<file path="config.mk">
export PLATFORM = ihp-sg13g2
export DESIGN_NAME = regfile_writeback_arbiter_flat
export DESIGN_NICKNAME = d
export VERILOG_FILES = /design/src/rtl/wb_pkg.sv /design/src/rtl/regfile_writeback_arbiter_if.sv /design/src/rtl/wb_result_fifo.sv /design/src/rtl/regfile_writeback_arbiter.sv /design/src/flat_wrapper.sv
export SDC_FILE = /design/constraint.sdc
export NUM_CORES = 1
export LEC_CHECK = 0
export BUFFER_PORTS_ARGS = -buffer_cell sg13g2_buf_2
export CORE_UTILIZATION = 30
export CTS_CLUSTER_DIAMETER = 50
export DETAILED_ROUTE_END_ITERATION = 12
export PLACE_DENSITY = 0.58
export SYNTH_ARGS = -nofsm -noshare
export SYNTH_HDL_FRONTEND = slang
export SYNTH_HIERARCHICAL = 1
export SYNTH_SLANG_ARGS = --single-unit
</file>
<file path="constraint.sdc">
create_clock -name clk -period 2.39 [get_ports clk]
set_input_delay 0.478 -clock clk [delete_from_list [all_inputs] [get_ports clk]]
set_output_delay 0.478 -clock clk [all_outputs]
set_load 0.02 [all_outputs]
</file>
<file path="src/rtl/wb_pkg.sv">
// Shared types for the register-file writeback path.
// WB_BYPASS_EN adds a forwarding path from the write port to decode.
package wb_pkg;

  localparam int XLEN       = 32;
  localparam int REG_ADDR_W = 5;
  localparam int NUM_REGS   = 32;

  typedef struct packed {
    logic [REG_ADDR_W-1:0] rd;
    logic [XLEN-1:0]       data;
  } wb_entry_t;

endpackage

</file>
<file path="src/rtl/regfile_writeback_arbiter_if.sv">
// Writeback bus: ALU/mem results in, decode queries, register-file write out.
// WB_BYPASS_EN adds bypass_rs1/bypass_rs2/bypass_data.
interface regfile_writeback_arbiter_if;
  import wb_pkg::*;

  logic                  alu_valid;
  logic                  alu_ready;
  logic [REG_ADDR_W-1:0] alu_rd;
  logic [XLEN-1:0]       alu_data;
  logic                  mem_valid;
  logic [REG_ADDR_W-1:0] mem_rd;
  logic [XLEN-1:0]       mem_data;
  logic                  issue_valid;
  logic [REG_ADDR_W-1:0] issue_rd;
  logic [REG_ADDR_W-1:0] query_rs1;
  logic [REG_ADDR_W-1:0] query_rs2;
  logic [REG_ADDR_W-1:0] query_rd;
  logic                  hazard_rs1;
  logic                  hazard_rs2;
  logic                  hazard_rd;
  logic [REG_ADDR_W-1:0] register_d;
  logic [XLEN-1:0]       data_register_d_in;
  logic                  write_register_d;
`ifdef WB_BYPASS_EN
  logic                  bypass_rs1;
  logic                  bypass_rs2;
  logic [XLEN-1:0]       bypass_data;
`endif

  modport master (
    output alu_valid, alu_rd, alu_data,
    output mem_valid, mem_rd, mem_data,
    output issue_valid, issue_rd,
    output query_rs1, query_rs2, query_rd,
    input  alu_ready,
    input  hazard_rs1, hazard_rs2, hazard_rd,
    input  register_d, data_register_d_in,
    input  write_register_d
`ifdef WB_BYPASS_EN
    , input bypass_rs1, bypass_rs2, bypass_data
`endif
  );

  modport slave (
    input  alu_valid, alu_rd, alu_data,
    input  mem_valid, mem_rd, mem_data,
    input  issue_valid, issue_rd,
    input  query_rs1, query_rs2, query_rd,
    output alu_ready,
    output hazard_rs1, hazard_rs2, hazard_rd,
    output register_d, data_register_d_in,
    output write_register_d
`ifdef WB_BYPASS_EN
    , output bypass_rs1, bypass_rs2, bypass_data
`endif
  );

endinterface

</file>
<file path="src/rtl/wb_result_fifo.sv">
// In-order ALU result buffer; pointers wrap modulo DEPTH.
module wb_result_fifo
  import wb_pkg::*;
#(
  parameter int DEPTH = 4
) (
  input  logic      clk,
  input  logic      reset,
  input  logic      push,
  input  wb_entry_t push_entry,
  input  logic      pop,
  output wb_entry_t pop_entry,
  output logic      full,
  output logic      empty
);

  localparam int PW = $clog2(DEPTH);

  wb_entry_t       mem_q [DEPTH];
  logic [PW-1:0]   wr_ptr;
  logic [PW-1:0]   rd_ptr;
  logic [PW:0]     count;
  logic            do_push;
  logic            do_pop;

  assign full      = (count == (PW+1)'(DEPTH));
  assign empty     = (count == '0);
  assign do_push   = push && !full;
  assign do_pop    = pop && !empty;
  assign pop_entry = mem_q[rd_ptr];

  // Storage carries no reset; count alone decides validity.
  always_ff @(posedge clk) begin
    if (do_push) mem_q[wr_ptr] <= push_entry;
  end

  // Pointers and occupancy.
  always_ff @(posedge clk or posedge reset) begin
    if (reset) begin
      wr_ptr <= '0;
      rd_ptr <= '0;
      count  <= '0;
    end else begin
      if (do_push) wr_ptr <= wr_ptr + PW'(1);
      if (do_pop)  rd_ptr <= rd_ptr + PW'(1);
      if (do_push && !do_pop)      count <= count + (PW+1)'(1);
      else if (do_pop && !do_push) count <= count - (PW+1)'(1);
    end
  end

endmodule

</file>
<file path="src/rtl/regfile_writeback_arbiter.sv">
// Merges ALU and load results onto the register-file write port.
// WB_BYPASS_EN: forward the in-flight write to decode.
module regfile_writeback_arbiter
  import wb_pkg::*;
#(
  parameter int DEPTH = 4
) (
  input logic                        clk,
  input logic                        reset,
  regfile_writeback_arbiter_if.slave bus
);

  logic                  full;
  logic                  empty;
  logic                  push;
  logic                  pop;
  wb_entry_t             alu_entry;
  wb_entry_t             head;
  logic [NUM_REGS-1:0]   pending;
  logic [NUM_REGS-1:0]   pending_nxt;
  logic                  wr_q;
  logic [REG_ADDR_W-1:0] rd_q;
  logic [XLEN-1:0]       data_q;

  assign bus.alu_ready = !full;
  assign push          = bus.alu_valid && !full;
  assign pop           = !bus.mem_valid && !empty;
  assign alu_entry     = '{rd: bus.alu_rd, data: bus.alu_data};

  wb_result_fifo #(.DEPTH(DEPTH)) u_fifo (
    .clk        (clk),
    .reset      (reset),
    .push       (push),
    .push_entry (alu_entry),
    .pop        (pop),
    .pop_entry  (head),
    .full       (full),
    .empty      (empty)
  );

  // Write port: loads win, otherwise drain the FIFO head.
  always_ff @(posedge clk or posedge reset) begin
    if (reset) begin
      wr_q   <= 1'b0;
      rd_q   <= '0;
      data_q <= '0;
    end else begin
      wr_q <= bus.mem_valid || !empty;
      if (bus.mem_valid) begin
        rd_q   <= bus.mem_rd;
        data_q <= bus.mem_data;
      end else if (!empty) begin
        rd_q   <= head.rd;
        data_q <= head.data;
      end
    end
  end

  assign bus.write_register_d   = wr_q;
  assign bus.register_d         = rd_q;
  assign bus.data_register_d_in = data_q;

  // Scoreboard next state; a new issue overrides a retiring write.
  always_comb begin
    pending_nxt = pending;
    if (wr_q) pending_nxt[rd_q] = 1'b0;
    if (bus.issue_valid) pending_nxt[bus.issue_rd] = 1'b1;
  end

  // Scoreboard register.
  always_ff @(posedge clk or posedge reset) begin
    if (reset) pending <= '0;
    else       pending <= pending_nxt;
  end

`ifdef WB_BYPASS_EN
  logic byp_rs1;
  logic byp_rs2;
  logic byp_rd;

  // Operand matches the write leaving this cycle.
  always_comb begin
    byp_rs1 = wr_q && (rd_q == bus.query_rs1);
    byp_rs2 = wr_q && (rd_q == bus.query_rs2);
    byp_rd  = wr_q && (rd_q == bus.query_rd);
  end

  // Hazards, masked when the value can be forwarded.
  always_comb begin
    bus.hazard_rs1 = pending[bus.query_rs1] &&
      !(byp_rs1 && !(bus.issue_valid && bus.issue_rd == bus.query_rs1));
    bus.hazard_rs2 = pending[bus.query_rs2] &&
      !(byp_rs2 && !(bus.issue_valid && bus.issue_rd == bus.query_rs2));
    bus.hazard_rd  = pending[bus.query_rd] &&
      !(byp_rd && !(bus.issue_valid && bus.issue_rd == bus.query_rd));
  end

  assign bus.bypass_rs1  = byp_rs1;
  assign bus.bypass_rs2  = byp_rs2;
  assign bus.bypass_data = data_q;
`else
  // Hazards straight from the scoreboard.
  always_comb begin
    bus.hazard_rs1 = pending[bus.query_rs1];
    bus.hazard_rs2 = pending[bus.query_rs2];
    bus.hazard_rd  = pending[bus.query_rd];
  end
`endif

  // Decode may only reissue a pending rd on the edge that retires it.
  a_no_waw_issue: assert property (
    @(posedge clk) disable iff (reset)
    bus.issue_valid |->
      (!pending[bus.issue_rd] || (wr_q && rd_q == bus.issue_rd))
  );

endmodule
</file>
<file path="src/flat_wrapper.sv">
// flat-port wrapper written by rule: the top's interface ports become plain ports
module regfile_writeback_arbiter_flat import wb_pkg::*;
#(
  parameter int DEPTH = 4
)
  (clk, reset, bus_alu_valid, bus_alu_rd, bus_alu_data, bus_mem_valid, bus_mem_rd, bus_mem_data, bus_issue_valid, bus_issue_rd, bus_query_rs1, bus_query_rs2, bus_query_rd, bus_alu_ready, bus_hazard_rs1, bus_hazard_rs2, bus_hazard_rd, bus_register_d, bus_data_register_d_in, bus_write_register_d);
  regfile_writeback_arbiter_if bus_i ();
  input logic clk;
  input logic reset;
  input wire logic [$bits(bus_i.alu_valid)-1:0] bus_alu_valid;
  input wire logic [$bits(bus_i.alu_rd)-1:0] bus_alu_rd;
  input wire logic [$bits(bus_i.alu_data)-1:0] bus_alu_data;
  input wire logic [$bits(bus_i.mem_valid)-1:0] bus_mem_valid;
  input wire logic [$bits(bus_i.mem_rd)-1:0] bus_mem_rd;
  input wire logic [$bits(bus_i.mem_data)-1:0] bus_mem_data;
  input wire logic [$bits(bus_i.issue_valid)-1:0] bus_issue_valid;
  input wire logic [$bits(bus_i.issue_rd)-1:0] bus_issue_rd;
  input wire logic [$bits(bus_i.query_rs1)-1:0] bus_query_rs1;
  input wire logic [$bits(bus_i.query_rs2)-1:0] bus_query_rs2;
  input wire logic [$bits(bus_i.query_rd)-1:0] bus_query_rd;
  output wire logic [$bits(bus_i.alu_ready)-1:0] bus_alu_ready;
  output wire logic [$bits(bus_i.hazard_rs1)-1:0] bus_hazard_rs1;
  output wire logic [$bits(bus_i.hazard_rs2)-1:0] bus_hazard_rs2;
  output wire logic [$bits(bus_i.hazard_rd)-1:0] bus_hazard_rd;
  output wire logic [$bits(bus_i.register_d)-1:0] bus_register_d;
  output wire logic [$bits(bus_i.data_register_d_in)-1:0] bus_data_register_d_in;
  output wire logic [$bits(bus_i.write_register_d)-1:0] bus_write_register_d;
  assign bus_i.alu_valid = bus_alu_valid;
  assign bus_i.alu_rd = bus_alu_rd;
  assign bus_i.alu_data = bus_alu_data;
  assign bus_i.mem_valid = bus_mem_valid;
  assign bus_i.mem_rd = bus_mem_rd;
  assign bus_i.mem_data = bus_mem_data;
  assign bus_i.issue_valid = bus_issue_valid;
  assign bus_i.issue_rd = bus_issue_rd;
  assign bus_i.query_rs1 = bus_query_rs1;
  assign bus_i.query_rs2 = bus_query_rs2;
  assign bus_i.query_rd = bus_query_rd;
  assign bus_alu_ready = bus_i.alu_ready;
  assign bus_hazard_rs1 = bus_i.hazard_rs1;
  assign bus_hazard_rs2 = bus_i.hazard_rs2;
  assign bus_hazard_rd = bus_i.hazard_rd;
  assign bus_register_d = bus_i.register_d;
  assign bus_data_register_d_in = bus_i.data_register_d_in;
  assign bus_write_register_d = bus_i.write_register_d;
  regfile_writeback_arbiter #(.DEPTH(DEPTH)) u_core (.clk(clk), .reset(reset), .bus(bus_i));
endmodule
</file>
<file path="ihp-sg13g2_excerpts/config.mk">
# Some lines of ihp-sg13g2/config.mk
# A value set with ?= is a default, which the design's own settings replace.
export DONT_USE_CELLS += \
sg13g2_lgcp_1 \
sg13g2_sighold \
sg13g2_slgcp_1 \
sg13g2_dfrbp_2
export IO_PLACER_V ?= Metal2
export IO_PLACER_H ?= Metal3
export MIN_ROUTING_LAYER    ?= Metal2
export MAX_ROUTING_LAYER    ?= Metal5
</file>
<file path="ihp-sg13g2_excerpts/tech.lef">
# Some lines of ihp-sg13g2/lef/sg13g2_tech.lef
LAYER Metal2
  TYPE ROUTING ;
  DIRECTION VERTICAL ;
  PITCH 0.48 ;
  WIDTH 0.20 ;
END Metal2
LAYER Metal3
  TYPE ROUTING ;
  DIRECTION HORIZONTAL ;
  PITCH 0.42 ;
  WIDTH 0.20 ;
END Metal3
LAYER Metal4
  TYPE ROUTING ;
  DIRECTION VERTICAL ;
  PITCH 0.48 ;
  WIDTH 0.20 ;
END Metal4
LAYER Metal5
  TYPE ROUTING ;
  DIRECTION HORIZONTAL ;
  PITCH 0.42 ;
  WIDTH 0.20 ;
END Metal5
# Some lines of ihp-sg13g2/lef/sg13g2_stdcell.lef
SITE CoreSite
  CLASS CORE ;
  SIZE 0.48 BY 3.78 ;
END CoreSite
</file>
<file path="ihp-sg13g2_excerpts/setRC.tcl">
# Some lines of ihp-sg13g2/setRC.tcl
# Resistance in kohm and capacitance in pF, per um of wire. Final timing uses extracted values instead.
set_layer_rc -layer Metal2 -resistance 2.53519E-03 -capacitance 1.69121E-04
set_layer_rc -layer Metal3 -resistance 1.54329E-03 -capacitance 1.82832E-04
set_layer_rc -layer Metal4 -resistance 6.31424E-04 -capacitance 1.66454E-04
set_layer_rc -layer Metal5 -resistance 6.84051E-04 -capacitance 8.57431E-05
set_wire_rc -signal -resistance 2.07259E-03 -capacitance 1.73072E-04
set_wire_rc -clock -resistance 2.48603E-03 -capacitance 1.44812E-04
</file>
<file path="ihp-sg13g2_excerpts/cells.lib">
/* An excerpt, not the whole library; the values are those that the flow read. Cells: for some kinds
   of gate, the type with the most total area after synthesis (run 1). Some cells of the worst setup
   path after synthesis (run 1) are included. Delay tables are given for some arcs of that path. The
   other tables are samples, cut to their first index points. Other cells, attributes and tables are
   omitted. */
/* ihp-sg13g2/lib/sg13g2_stdcell_typ_1p20V_25C.lib */
library (sg13g2_stdcell_typ_1p20V_25C) {
  delay_model : table_lookup;
  capacitive_load_unit (1,pf);
  leakage_power_unit : "1pW";
  time_unit : "1ns";
  voltage_unit : "1V";
  input_threshold_pct_fall : 50;
  input_threshold_pct_rise : 50;
  nom_temperature : 25;
  nom_voltage : 1.2;
  output_threshold_pct_fall : 50;
  output_threshold_pct_rise : 50;
  slew_lower_threshold_pct_fall : 20;
  slew_lower_threshold_pct_rise : 20;
  slew_upper_threshold_pct_fall : 80;
  slew_upper_threshold_pct_rise : 80;
  operating_conditions (sg13g2_stdcell_typ_1p20V_25C) {
    process : 1;
    temperature : 25;
    voltage : 1.2;
  }
  power_lut_template (POWER_7x7ds1) {
    variable_1 : input_transition_time;
    variable_2 : total_output_net_capacitance;
  }
  lu_table_template (TIMING_DELAY_7x7ds1) {
    variable_1 : input_net_transition;
    variable_2 : total_output_net_capacitance;
  }
  power_lut_template (passive_POWER_7x1ds1) {
    variable_1 : input_transition_time;
  }
  cell (sg13g2_dfrbpq_1) {
    area : 48.9888;
    cell_leakage_power : 510.516;
    pin (Q) {
      direction : "output";
      function : "IQ";
    }
    pin (CLK) {
      direction : "input";
      capacitance : 0.00276968;
      internal_power () {
        rise_power (passive_POWER_7x1ds1) {
          index_1 ("0.0186, 0.0966, 0.174");
          values ( \
            "0.0110468, 0.0106605, 0.0106869" \
          );
        }
      }
    }
    pin (D) {
      direction : "input";
      capacitance : 0.00141962;
    }
    pin (RESET_B) {
      direction : "input";
      capacitance : 0.00508666;
    }
    ff (IQ,IQN) {
      clear : "RESET_B'";
      clocked_on : "CLK";
      next_state : "D";
    }
  }
  cell (sg13g2_inv_1) {
    area : 5.4432;
    pin (Y) {
      direction : "output";
      function : "!(A)";
      timing () {
        related_pin : "A";
        timing_sense : negative_unate;
        timing_type : combinational;
        cell_fall (TIMING_DELAY_7x7ds1) {
          index_1 ("0.0186, 0.0966, 0.174, 0.3294, 0.6408, 1.263, 2.5074");
          index_2 ("0.001, 0.0234, 0.039, 0.0648, 0.108, 0.18, 0.3");
          values ( \
            "0.0198838, 0.0721482, 0.106608, 0.163526, 0.258838, 0.417664, 0.68239", \
            "0.0396842, 0.11785, 0.155482, 0.21366, 0.309006, 0.467732, 0.732414", \
            "0.0504068, 0.151895, 0.196172, 0.259858, 0.357974, 0.517016, 0.781368", \
            "0.0639681, 0.20284, 0.259958, 0.33725, 0.447722, 0.613551, 0.87889", \
            "0.0825663, 0.278092, 0.355484, 0.457674, 0.59548, 0.788178, 1.07181", \
            "0.10692, 0.382434, 0.493138, 0.633677, 0.820791, 1.06594, 1.40599", \
            "0.138582, 0.518518, 0.678865, 0.883179, 1.1421, 1.4823, 1.92415" \
          );
        }
      }
    }
    pin (A) {
      direction : "input";
      capacitance : 0.00286745;
    }
  }
  cell (sg13g2_mux4_1) {
    area : 38.1024;
    cell_leakage_power : 464.975;
    pin (X) {
      direction : "output";
      function : "(A0*(!S0*!S1))+(A1*(S0*!S1))+(A2*(!S0*S1))+(A3*(S0*S1))";
      timing () {
        related_pin : "A2";
        timing_sense : positive_unate;
        timing_type : combinational;
        cell_rise (TIMING_DELAY_7x7ds1) {
          index_1 ("0.0186, 0.0966, 0.174, 0.3294, 0.6408, 1.263, 2.5074");
          index_2 ("0.001, 0.0234, 0.039, 0.0648, 0.108, 0.18, 0.3");
          values ( \
            "0.14247, 0.223085, 0.268214, 0.34065, 0.460595, 0.660482, 0.993435", \
            "0.176387, 0.257096, 0.302233, 0.37469, 0.494987, 0.694853, 1.02824", \
            "0.204682, 0.286403, 0.331643, 0.404145, 0.524551, 0.724454, 1.05874", \
            "0.24978, 0.334543, 0.379768, 0.452569, 0.572892, 0.772975, 1.10576", \
            "0.31958, 0.409472, 0.45534, 0.528425, 0.648849, 0.848941, 1.18167", \
            "0.419297, 0.519794, 0.567535, 0.641153, 0.761743, 0.961408, 1.29447", \
            "0.552939, 0.674155, 0.726165, 0.802324, 0.92407, 1.12453, 1.45701" \
          );
        }
      }
      internal_power () {
        related_pin : "S1";
        rise_power (POWER_7x7ds1) {
          index_1 ("0.0186, 0.0966, 0.174");
          index_2 ("0.001, 0.0234, 0.039");
          values ( \
            "0.00743647, 0.00773567, 0.00778137", \
            "0.00772987, 0.00809227, 0.00811607", \
            "0.00800182, 0.00827592, 0.00834792" \
          );
        }
      }
    }
    pin (A0) {
      direction : "input";
      capacitance : 0.0027824;
    }
    pin (A1) {
      direction : "input";
      capacitance : 0.00275974;
    }
    pin (A2) {
      direction : "input";
      capacitance : 0.00278105;
    }
    pin (A3) {
      direction : "input";
      capacitance : 0.00284281;
    }
    pin (S0) {
      direction : "input";
      capacitance : 0.00824878;
    }
    pin (S1) {
      direction : "input";
      capacitance : 0.00501805;
    }
  }
  cell (sg13g2_o21ai_1) {
    area : 9.072;
    cell_leakage_power : 126.64;
    pin (Y) {
      direction : "output";
      function : "!((A1+A2)*B1)";
    }
    pin (A1) {
      direction : "input";
      capacitance : 0.00337155;
    }
    pin (A2) {
      direction : "input";
      capacitance : 0.0033406;
    }
    pin (B1) {
      direction : "input";
      capacitance : 0.00320963;
    }
  }
}
</file>
## The excerpt's cells in the synthesized netlist (run 1)

Cells by type:

| cell | number | area of all instances (µm²) |
|---|---|---|
| dfrbpq_1 | 225 | 11022.5 |
| mux4_1 | 62 | 2362.3 |
| o21ai_1 | 105 | 952.6 |
| inv_1 | 11 | 59.9 |
| other types (29) | 424 | 5746.2 |
| all cells | 827 | 20143.4 |

## Cell delays on the worst setup path before layout (run 1)

No wires, ideal clock.

| launch | value |
|---|---|
| path kind | input -> output |
| arrival at the input port | 0.4780 ns |

Arcs:

| cell | arc | edge in and out | input slew (ns) | fanout | load (pF) | arc delay (ns) | output arrival (ns) |
|---|---|---|---|---|---|---|---|
| buf_16 | A -> X | fall -> fall | 0.0000 | 7 | 0.0378 | 0.0608 | 0.5388 |
| mux4_1 | S0 -> X | fall -> rise | 0.0224 | 1 | 0.0028 | 0.1842 | 0.7230 |
| mux4_1 | A2 -> X | rise -> rise | 0.0347 | 1 | 0.0029 | 0.1564 | 0.8794 |
| inv_1 | A -> Y | rise -> fall | 0.0351 | 1 | 0.0029 | 0.0290 | 0.9084 |
| a221oi_1 | B1 -> Y | fall -> rise | 0.0190 | 1 | 0.0200 | 0.2659 | 1.1743 |

| at the end point | value |
|---|---|
| data arrival time | 1.1743 ns |
| data required time | 1.9120 ns |
| slack | 0.7377 ns |

==> out/summary.txt, run 1 <==
Design Power: 17.67 mW
synth unique cells: 33
Crit. Startpoint: bus_query_rs1[0]
Critical Path Sink Type: output port
pin count of the biggest net entering global routing: 9
Final period util: 79.75%
Layout fillers: 4,029
Max Root-Sink Buffers: 3
synthesis-to-finish area growth: 21.44%
Hold Crit Class: register to register
status: complete, no violations
min Tclk post-route: 1.906 ns
htree depth: 3
actual slew at the worst max-slew pin: 0.4854 ns
Cells after Synth: 827
Crit Path Max Fanout: 8
Placeable Area: 0.06650 mm²
Hold WS: 0.3138 ns
slowest stage delay, CP: 0.30 ns
leakage power: 2814 nW
max frequency: 524.6 MHz
final setup fails: 0
vias after detailed routing: 7,179
n_diodes: 0
Critical Path AT: 1.43 ns
Peak VDD IR: 7.879 mV
# rows: 68
clk slew on worst S/H paths: 0.02 ns
first-pass GRT wire length: 59,000 µm
WP data required: 1.91 ns
Port Buf Inserts: 140
Top delay family on crit path: multiplexers
Post-Layout Cell Count: 1,191
initial antenna violation count: 0
full die area: 0.08651 mm²
pins over their fanout limit: 0
unrepaired setup endpoints after global routing: false
post-DP HPWL: 30,600 µm
CTS root buf: buf_8
tap cell count: 0
startpoint type of the worst setup path: primary input
max-cap violations: 0
Clock Skew: 0.005596 ns
Setup Buffers After CTS: 0
CP bufs+invs: 2
final core occ: 36.78%
1st-iter DRT viols: 301
max_slew headroom: 80.64%
Post-Syn Area: 0.02014 mm²
CTS tree: done
Initial Utilization: 30.29%
count of state elements after synthesis: 225
Crit Path Category: primary input to output port
Hold Fails Final Rpt: 0
most frequent cells in the layout: dfrbpq_1 (225), buf_2 (155), tiehi (148)
Seq/Total Area, Yosys: 54.72%
synthesized area per cell: 24.36 µm²
gr usage total: 5.973%
largest area contributor in the netlist: dfrbpq_1
CP most frequent cell: buf_2
HP Start: u_core/u_fifo/mem_q[2][23]
top cell type's share of synthesized area: 54.72%
share of layout cells above drive strength 1: 24.69%
Routed WL per cell: 33.24 µm
worst flop-to-flop path startpoint: u_core/u_fifo/count[1]
# hold bufs at CTS: 0
most common cell after layout, fill and taps aside: dfrbpq_1
PD cells: 722.4 mW/mm²
TNS Setup: 0 ns
# nets final: 1,265
Cell Chain, Critical Path: buf_2, mux4_1, mux2_1, nor3_1, nor4_2, buf_2
vias in the first global route: 7,882
Clock Latency Late Sink: 0.31 ns
GR Overflow Total: 0
Chip Height: 294.1 µm
Final ANT Viol Nets: 0
via/cell ratio: 6.028
Placer Congestion: 0.5014
routed wire length: 39,590 µm
Ys Warns: 5
CTS resizes: 0
I/O pin count: 141
clock sink count: 225
crit path max-delay cell type: mux4_1
First-pass DRT Iterations: 4
DIE WIDTH: 294.1 µm
R2R Setup Slk: 0.55 ns
placed instance count: 1,119
Num CTS Buffers: 45
fin. max-slew vios: 0
top post-synthesis cells by area: dfrbpq_1 (55%), mux4_1 (12%), mux2_1 (7.7%), mux2_2 (6.7%), o21ai_1 (4.7%)
drt drc: 0
## report_power, final
| part | switching [mW] | internal, mW | total (mW) |
|---|---|---|---|
| combinational | 1.96 | 2.78 | 4.74 |
| sequential | 0.839 | 7.67 | 8.51 |
| clock | 1.33 | 3.09 | 4.42 |
| total | 4.12 | 13.5 | 17.7 |
## kinds of logic after synthesis
group | Yosys count | share of synthesized area (%)
simple gates | 154 | 6.792
other cells | 1 | 0.03603
buf+inv | 81 | 5.341
xor+xnor | 5 | 0.3603
flops | 225 | 54.72
mux | 215 | 26.12
compound gates | 146 | 6.629
## state kept, by name, summed over array words and instances, names as in the netlist
signal and count:
u_core/u_fifo/mem_q 148, u_core/bus.data_register_d_in 32, u_core/pending 32, u_core/bus.register_d 5
u_core/u_fifo/count 3, u_core/u_fifo/rd_ptr 2, u_core/u_fifo/wr_ptr 2, u_core/bus.write_register_d 1
## metal layers
metal / up-vias / track usage (%) / wire [µm]
Metal1: 3815 / - / -
Metal2: 3286 / 14.45 / 21220
Metal3: 78 / 9.824 / 17920
Metal4: 0 / 0.03948 / 451
Metal5: - / 0 / 0
## cell usage after synthesis
| library cell | count |
|---|---|
| nor2_1 | 9 |
| buf_1 | 22 |
| a221oi_1 | 1 |
| inv_8 | 1 |
| a21oi_1 | 38 |
| buf_16 | 3 |
| nor4_1 | 2 |
| a22oi_1 | 1 |
| nand3_1 | 6 |
| nor3_2 | 1 |
| nand2_1 | 46 |
| nand2b_1 | 13 |
| buf_4 | 5 |
| nand4_1 | 6 |
| xor2_1 | 1 |
| a21o_1 | 1 |
| and2_1 | 3 |
| mux2_2 | 68 |
| nor3_1 | 11 |
| dfrbpq_1 | 225 |
| nand3b_1 | 6 |
| o21ai_1 | 105 |
| mux2_1 | 85 |
| buf_2 | 20 |
| nand2_2 | 2 |
| tiehi | 1 |
| nor4_2 | 1 |
| buf_8 | 19 |
| inv_1 | 11 |
| mux4_1 | 62 |
| and4_1 | 2 |
| xnor2_1 | 4 |
| nor2b_1 | 46 |
## stage by stage
stage,area (µm²),setup slack (ns)
CTS,24460,0.4932
global placement,22050,0.3925
finish,24460,0.4839
global route,24460,0.3452
floorplan,21210,0.4831
detailed placement,22050,0.3884
## worst paths after layout
path,end,cells past startpoint
max,bus_hazard_rs1,6
min,u_core/u_fifo/mem_q[2][23],1
max reg2reg,u_core/u_fifo/mem_q[1][25],7
min reg2reg,u_core/u_fifo/mem_q[2][23],1
max in group asynchronous,u_core/pending[8],4
min in group asynchronous,u_core/u_fifo/count[2],2
## worst reg2reg max path, stage by stage, from the launching register on
cell and delay (ns):
dfrbpq_1 0.26, nor3_2 0.14, nor2b_1 0.28, nand2_1 0.17
nor3_1 0.15, buf_1 0.21, buf_1 0.27, mux2_2 0.24
## final cells by class
cell class / instances / area (µm²) / area share [%]
Sequential cell: 225 / 11020 / 45.06
Multi-Input combinational cell: 520 / 8038 / 32.86
Clock buffer: 58 / 2304 / 9.420
Timing Repair Buffer: 214 / 1842 / 7.529
Tie cell: 148 / 1074 / 4.391
Clock inverter: 14 / 103.4 / 0.4228
Inverter: 12 / 78.02 / 0.3189
Note: power is estimated with default switching activity, not from simulation.
==> run 2, diff against run 1 <==
--- a/config.mk
+++ b/config.mk
@@ -9,7 +9,7 @@
 export CORE_UTILIZATION = 30
 export CTS_CLUSTER_DIAMETER = 50
 export DETAILED_ROUTE_END_ITERATION = 12
-export PLACE_DENSITY = 0.58
+export PLACE_DENSITY = 0.6
 export SYNTH_ARGS = -nofsm -noshare
 export SYNTH_HDL_FRONTEND = slang
 export SYNTH_HIERARCHICAL = 1
==> constraint.sdc (replaced) <==
create_clock -name clk -period 1.7 [get_ports clk]
set_input_delay 0.34 -clock clk [delete_from_list [all_inputs] [get_ports clk]]
set_output_delay 0.34 -clock clk [all_outputs]
set_load 0.02 [all_outputs]
==> run 2 against run 1 <==
  * Sequential share of layout area decreased by 0.35 points
  * Worst setup slack got worse by 0.35 ns
  * Via count shrank 0.47%
  * Total power increased by 41%
  * First-iteration DRC count is 4.0% lower
  * Clock power increased by 41%
  * Highest routed layer unchanged
==> out/summary.txt, run 2 (synthesized netlist as in run 1, its figures left out) <==
status: complete, no violations
max FFs per register: 148 (unchanged)
routed wire length: 38,400 µm (-3.0%)
CTS resizes: 0 (unchanged)
vias after detailed routing: 7,145 (-0.47%)
Crit Path Max Fanout: 8 (unchanged)
largest register by flop count: u_core/u_fifo/mem_q
I/O pin count: 141 (unchanged)
final setup fails: 0 (unchanged)
Routed WL per cell: 31.95 µm (-3.9%)
min Tclk post-route: 1.566 ns
initial antenna violation count: 0 (unchanged)
leakage power: 2800 nW (-0.51%)
Placeable Area: 0.06650 mm² (unchanged)
Metal2 WL: 20,080 µm (-5.3%)
Hold Fails Final Rpt: 0 (unchanged)
share of layout cells above drive strength 1: 26.37% (+1.7 points)
# rows: 68 (unchanged)
Port Buf Inserts: 140 (unchanged)
Peak VDD IR: 5.605 mV (-29%)
Crit Path Category: primary input to output port
Critical Path Sink Type: output port
unrepaired setup endpoints after global routing: false
Max Root-Sink Buffers: 3 (unchanged)
1st-iter DRT viols: 289 (-4.0%)
TNS Setup: 0 ns (unchanged)
tap cell count: 0 (unchanged)
# hold bufs at CTS: 0 (unchanged)
synthesis-to-finish area growth: 22.39%
clk slew on worst S/H paths: 0.03 ns (about the same)
gr usage total: 5.748% (-0.22 points)
actual slew at the worst max-slew pin: 0.4838 ns (-0.001516 ns)
Placer Congestion: 0.5034 (+0.40%)
Post-Layout Cell Count: 1,202 (+0.92%)
pins over their fanout limit: 0 (unchanged)
htree depth: 3 (unchanged)
post-DP HPWL: 29,350 µm (-4.1%)
via/cell ratio: 5.944 (-1.4%)
n_diodes: 0 (unchanged)
full die area: 0.08651 mm² (unchanged)
GR Overflow Total: 0 (unchanged)
max_slew headroom: 80.70% (about the same)
clock sink count: 225 (unchanged)
First-pass DRT Iterations: 6 (+2)
max frequency: 638.8 MHz
startpoint type of the worst setup path: primary input
most frequent cells in the layout: dfrbpq_1 (225), buf_2 (164), tiehi (148)
PD cells: 1012 mW/mm² (+40%)
Setup Buffers After CTS: 0 (unchanged)
Critical Path AT: 1.23 ns (-0.20 ns)
HP Start: bus_mem_data[8]
first-pass GRT wire length: 57,740 µm (-2.1%)
Initial Utilization: 30.29% (unchanged)
WP data required: 1.36 ns (-0.55 ns)
pin count of the biggest net entering global routing: 9 (unchanged)
Layout fillers: 4,056 (+0.67%)
# nets final: 1,273 (+0.63%)
drt drc: 0 (unchanged)
most common cell after layout, fill and taps aside: dfrbpq_1
DIE WIDTH: 294.1 µm (unchanged)
CTS tree: done
total length of routed Metal3 wires: 18,090 µm (+0.98%)
Crit. Startpoint: bus_query_rs2[0]
Clock Skew: 0.008828 ns (+0.003232 ns)
CTS root buf: buf_8
Metal4 wire len: 223 µm (-51%)
vias in the first global route: 7,999 (+1.5%)
Clock Latency Late Sink: 0.30 ns (about the same)
max-cap violations: 0 (unchanged)
Num CTS Buffers: 46 (+2.2%)
fin. max-slew vios: 0 (unchanged)
worst flop-to-flop path startpoint: u_core/u_fifo/count[2]
Hold Crit Class: primary input to register
Final period util: 92.09%
Chip Height: 294.1 µm (unchanged)
Final ANT Viol Nets: 0 (unchanged)
placed instance count: 1,126 (+0.63%)
-- run 2: final timing paths --
path                                                          end  slack (ns)  depth (start not counted)
worst max-delay path                               bus_hazard_rs2        0.13                          6
worst min-delay path             u_core/bus.data_register_d_in[8]        0.20                          3
worst max register to register         u_core/u_fifo/mem_q[0][24]        0.22                          8
worst min register to register            u_core/u_fifo/wr_ptr[0]        0.30                          1
max in group asynchronous       u_core/bus.data_register_d_in[12]        0.87                          4
min in group asynchronous                      u_core/pending[26]        0.31                          2
-- run 2: cell type report --
type,count,area (µm²),area share [%]
tie cells,148,1074,4.357
inverters,12,79.83,0.3238
repair buffers,221,1999,8.110
clock buffers,57,2302,9.339
multi-input cells,520,8038,32.60
flip-flops and latches,225,11020,44.71
clock inverters,19,137.9,0.5593
-- run 2: routing by layer --
metal	vias to the layer above	track usage [%]	share of wire, %
Metal2	3274	13.21	52
Metal4	0	0	0.58
Metal3	41	10.04	47
Metal5	-	0	0
Metal1	3830	-	-
-- run 2: per-stage QoR --
stage	util (%)	total power [mW]	setup WS [ns]	cell area, µm²	hold slack (ns)
2_1_floorplan	-	17.12	0.3237	21210	0.2772
5_1_grt	37.07	26.09	0.03645	24650	0.1667
4_1_cts	37.07	25.15	0.1278	24650	0.1619
3_5_place_dp	33.40	18.82	0.1298	22210	0.2983
3_3_place_gp	33.40	18.74	0.1362	22210	0.3006
6_report	37.07	24.94	0.1345	24650	0.2007
-- run 2: power breakdown --
part / internal (mW) / switching (mW)
Combinational: 4.01 / 2.74
Sequential: 10.8 / 1.15
Clock: 4.36 / 1.89
Total: 19.2 / 5.78
-- run 2: critical path: stages --
cell and delay (ns):
buf_2 0.16, mux4_1 0.29, mux2_1 0.13, nand3_1 0.05
nand4_1 0.12, buf_2 0.13
==> run 3, diff against run 2 <==
--- a/config.mk
+++ b/config.mk
@@ -6,10 +6,10 @@
 export NUM_CORES = 1
 export LEC_CHECK = 0
 export BUFFER_PORTS_ARGS = -buffer_cell sg13g2_buf_2
-export CORE_UTILIZATION = 30
+export CORE_UTILIZATION = 38
 export CTS_CLUSTER_DIAMETER = 50
 export DETAILED_ROUTE_END_ITERATION = 12
-export PLACE_DENSITY = 0.6
+export PLACE_DENSITY = 0.7
 export SYNTH_ARGS = -nofsm -noshare
 export SYNTH_HDL_FRONTEND = slang
 export SYNTH_HIERARCHICAL = 1
==> run 3 against run 2 <==
  * Core utilization rose by 9.9 points
  * Non-clock buffer count is 5 higher
  * Clock-buffer cell count decreased by 1
  * Global-route usage increased by 1.2 points
  * Routed wire length fell by 1.2%
  * Largest cell class unchanged
  * Largest power group unchanged
  * Cell count shrank 0.50%
  * Clock power fell by 4.8%
  * Sequential power about the same
==> out/summary.txt, run 3 (synthesized netlist as in run 1, its figures left out) <==
status: complete, no violations
full die area: 0.07035 mm² (-19%)
Crit Path Category: primary input to output port
worst hold endpoint: u_core/bus.data_register_d_in[6]
CTS tree: done
First-pass DRT Iterations: 5 (-1)
Port Buf Inserts: 140 (unchanged)
total length of routed Metal3 wires: 16,810 µm (-7.1%)
n_diodes: 0 (unchanged)
Num CTS Buffers: 42 (-8.7%)
post-DP HPWL: 29,070 µm (-0.97%)
Placeable Area: 0.05215 mm² (-22%)
Initial Utilization: 38.63% (+8.3 points)
vias after detailed routing: 7,333 (+2.6%)
# hold bufs at CTS: 0 (unchanged)
setup slack after placement: 0.1321 ns (+0.002248 ns)
# nets final: 1,274 (+0.079%)
leakage power: 1917 nW (-32%)
RR Endpoint: u_core/u_fifo/mem_q[3][26]
CTS resizes: 0 (unchanged)
most common cell after layout, fill and taps aside: dfrbpq_1
1st-iter DRT viols: 295 (+2.1%)
share of layout cells above drive strength 1: 25.50% (-0.87 points)
Peak VDD IR: 17.48 mV (+210%)
synthesis-to-finish area growth: 21.70%
actual slew at the worst max-slew pin: 0.4536 ns (-0.03024 ns)
Hold Crit Class: primary input to register
worst flop-to-flop path startpoint: u_core/u_fifo/count[2]
Placer Congestion: 0.5063 (+0.58%)
TNS Setup: 0 ns (unchanged)
Chip Height: 265.2 µm (-9.8%)
post-route cell area: 0.02451 mm² (-0.57%)
PD cells: 1008 mW/mm² (-0.36%)
max-cap violations: 0 (unchanged)
Max Root-Sink Buffers: 3 (unchanged)
final worst setup slack: 0.1326 ns (-0.001869 ns)
drt drc: 0 (unchanged)
WP data required: 1.36 ns (about the same)
post-place instance area: 0.02224 mm² (+0.11%)
Worst Hold Depth: 3 (unchanged)
clk slew on worst S/H paths: 0.02 ns (about the same)
most frequent cells in the layout: dfrbpq_1 (225), buf_2 (161), tiehi (148)
Critical Path Sink Type: output port
final setup fails: 0 (unchanged)
pin count of the biggest net entering global routing: 9 (unchanged)
Hold Fails Final Rpt: 0 (unchanged)
max FFs per register: 148 (unchanged)
GR Overflow Total: 0 (unchanged)
# rows: 60 (-12%)
Metal4 wire len: 373 µm (+67%)
Final ANT Viol Nets: 0 (unchanged)
DIE WIDTH: 265.2 µm (-9.8%)
CTS root buf: buf_8
via/cell ratio: 6.131 (+3.1%)
routed wire length: 37,950 µm (-1.2%)
min Tclk post-route: 1.567 ns (+0.001869 ns)
fin. max-slew vios: 0 (unchanged)
Setup Buffers After CTS: 0 (unchanged)
htree depth: 3 (unchanged)
Final period util: 92.20% (+0.11 points)
I/O pin count: 141 (unchanged)
Crit Path Max Fanout: 8 (unchanged)
tap cell count: 0 (unchanged)
largest register by flop count: u_core/u_fifo/mem_q
pins over their fanout limit: 0 (unchanged)
Routed WL per cell: 31.73 µm (-0.68%)
Clock Latency Late Sink: 0.30 ns (about the same)
Metal2 WL: 20,770 µm (+3.4%)
Post-Layout Cell Count: 1,196 (-0.50%)
unrepaired setup endpoints after global routing: false
placed instance count: 1,131 (+0.44%)
HP Start: bus_mem_data[6]
vias in the first global route: 7,865 (-1.7%)
R2R Setup Slk: 0.23 ns (about the same)
Clock Skew: 0.01097 ns (+0.002146 ns)
first-pass GRT wire length: 57,380 µm (-0.61%)
Reg2Reg Depth: 8 (unchanged)
clock sink count: 225 (unchanged)
max frequency: 638.0 MHz (-0.12%)
startpoint type of the worst setup path: primary input
Critical Path AT: 1.23 ns (about the same)
max_slew headroom: 81.91% (+1.2 points)
gr usage total: 6.991% (+1.2 points)
initial antenna violation count: 0 (unchanged)
-- run 3: cell count changes in the layout (fill, tap and decap cells not counted), sizes merged --
| cell | before | now |
|---|---|---|
| buf | 278 | 282 |
| inv | 31 | 21 |
-- run 3: report_power, final --
part,total [mW],switching [mW],internal [mW]
Sequential,12.0,1.16,10.8
Clock,5.95,1.80,4.15
Combinational,6.81,2.79,4.02
-- run 3: layer usage --
| metal | GRT usage (%) | vias to the layer above | part of all wire (%) |
|---|---|---|---|
| Metal1 | - | 3816 | - |
| Metal5 | 0 | - | 0 |
| Metal2 | 17.15 | 3445 | 55 |
| Metal3 | 11.33 | 72 | 44 |
| Metal4 | 0.02443 | 0 | 0.98 |
-- run 3: metrics by stage --
stage,power [mW],utilization (%),hold slack [ns]
finish,24.71,47.01,0.2009
global route,25.74,47.01,0.1718
CTS,24.82,47.01,0.1724
detailed placement,18.83,42.65,0.3065
global placement,18.66,42.65,0.2959
floorplan,17.12,-,0.2772
-- run 3: cell type report --
type                            count  area, µm²
Inverter                           12      79.83
Clock inverter                      9      61.69
Sequential cell                   225      11020
Clock buffer                       56       2214
Tie cell                          148       1074
Multi-Input combinational cell    520       8038
Fill cell                        2889      27630
Timing Repair Buffer              226       2025
-- run 3: worst max path at each step --
stage / start / to / slack [ns] / cells past startpoint
detailed placement: bus_alu_valid / u_core/u_fifo/mem_q[2][19] / 0.13 / 7
finish: bus_query_rs1[0] / bus_hazard_rs1 / 0.13 / 6
floorplan: bus_query_rd[1] / bus_hazard_rd / 0.32 / 5
global placement: bus_query_rs1[0] / bus_hazard_rs1 / 0.14 / 6
CTS: bus_query_rs1[0] / bus_hazard_rs1 / 0.14 / 6
global route: u_core/pending[10] / bus_hazard_rd / 0.06 / 5
-- run 3: critical path: stages --
cell	delay, ns
buf_2	0.18
mux4_1	0.28
mux2_1	0.13
nor3_1	0.12
nor4_2	0.07
buf_2	0.11
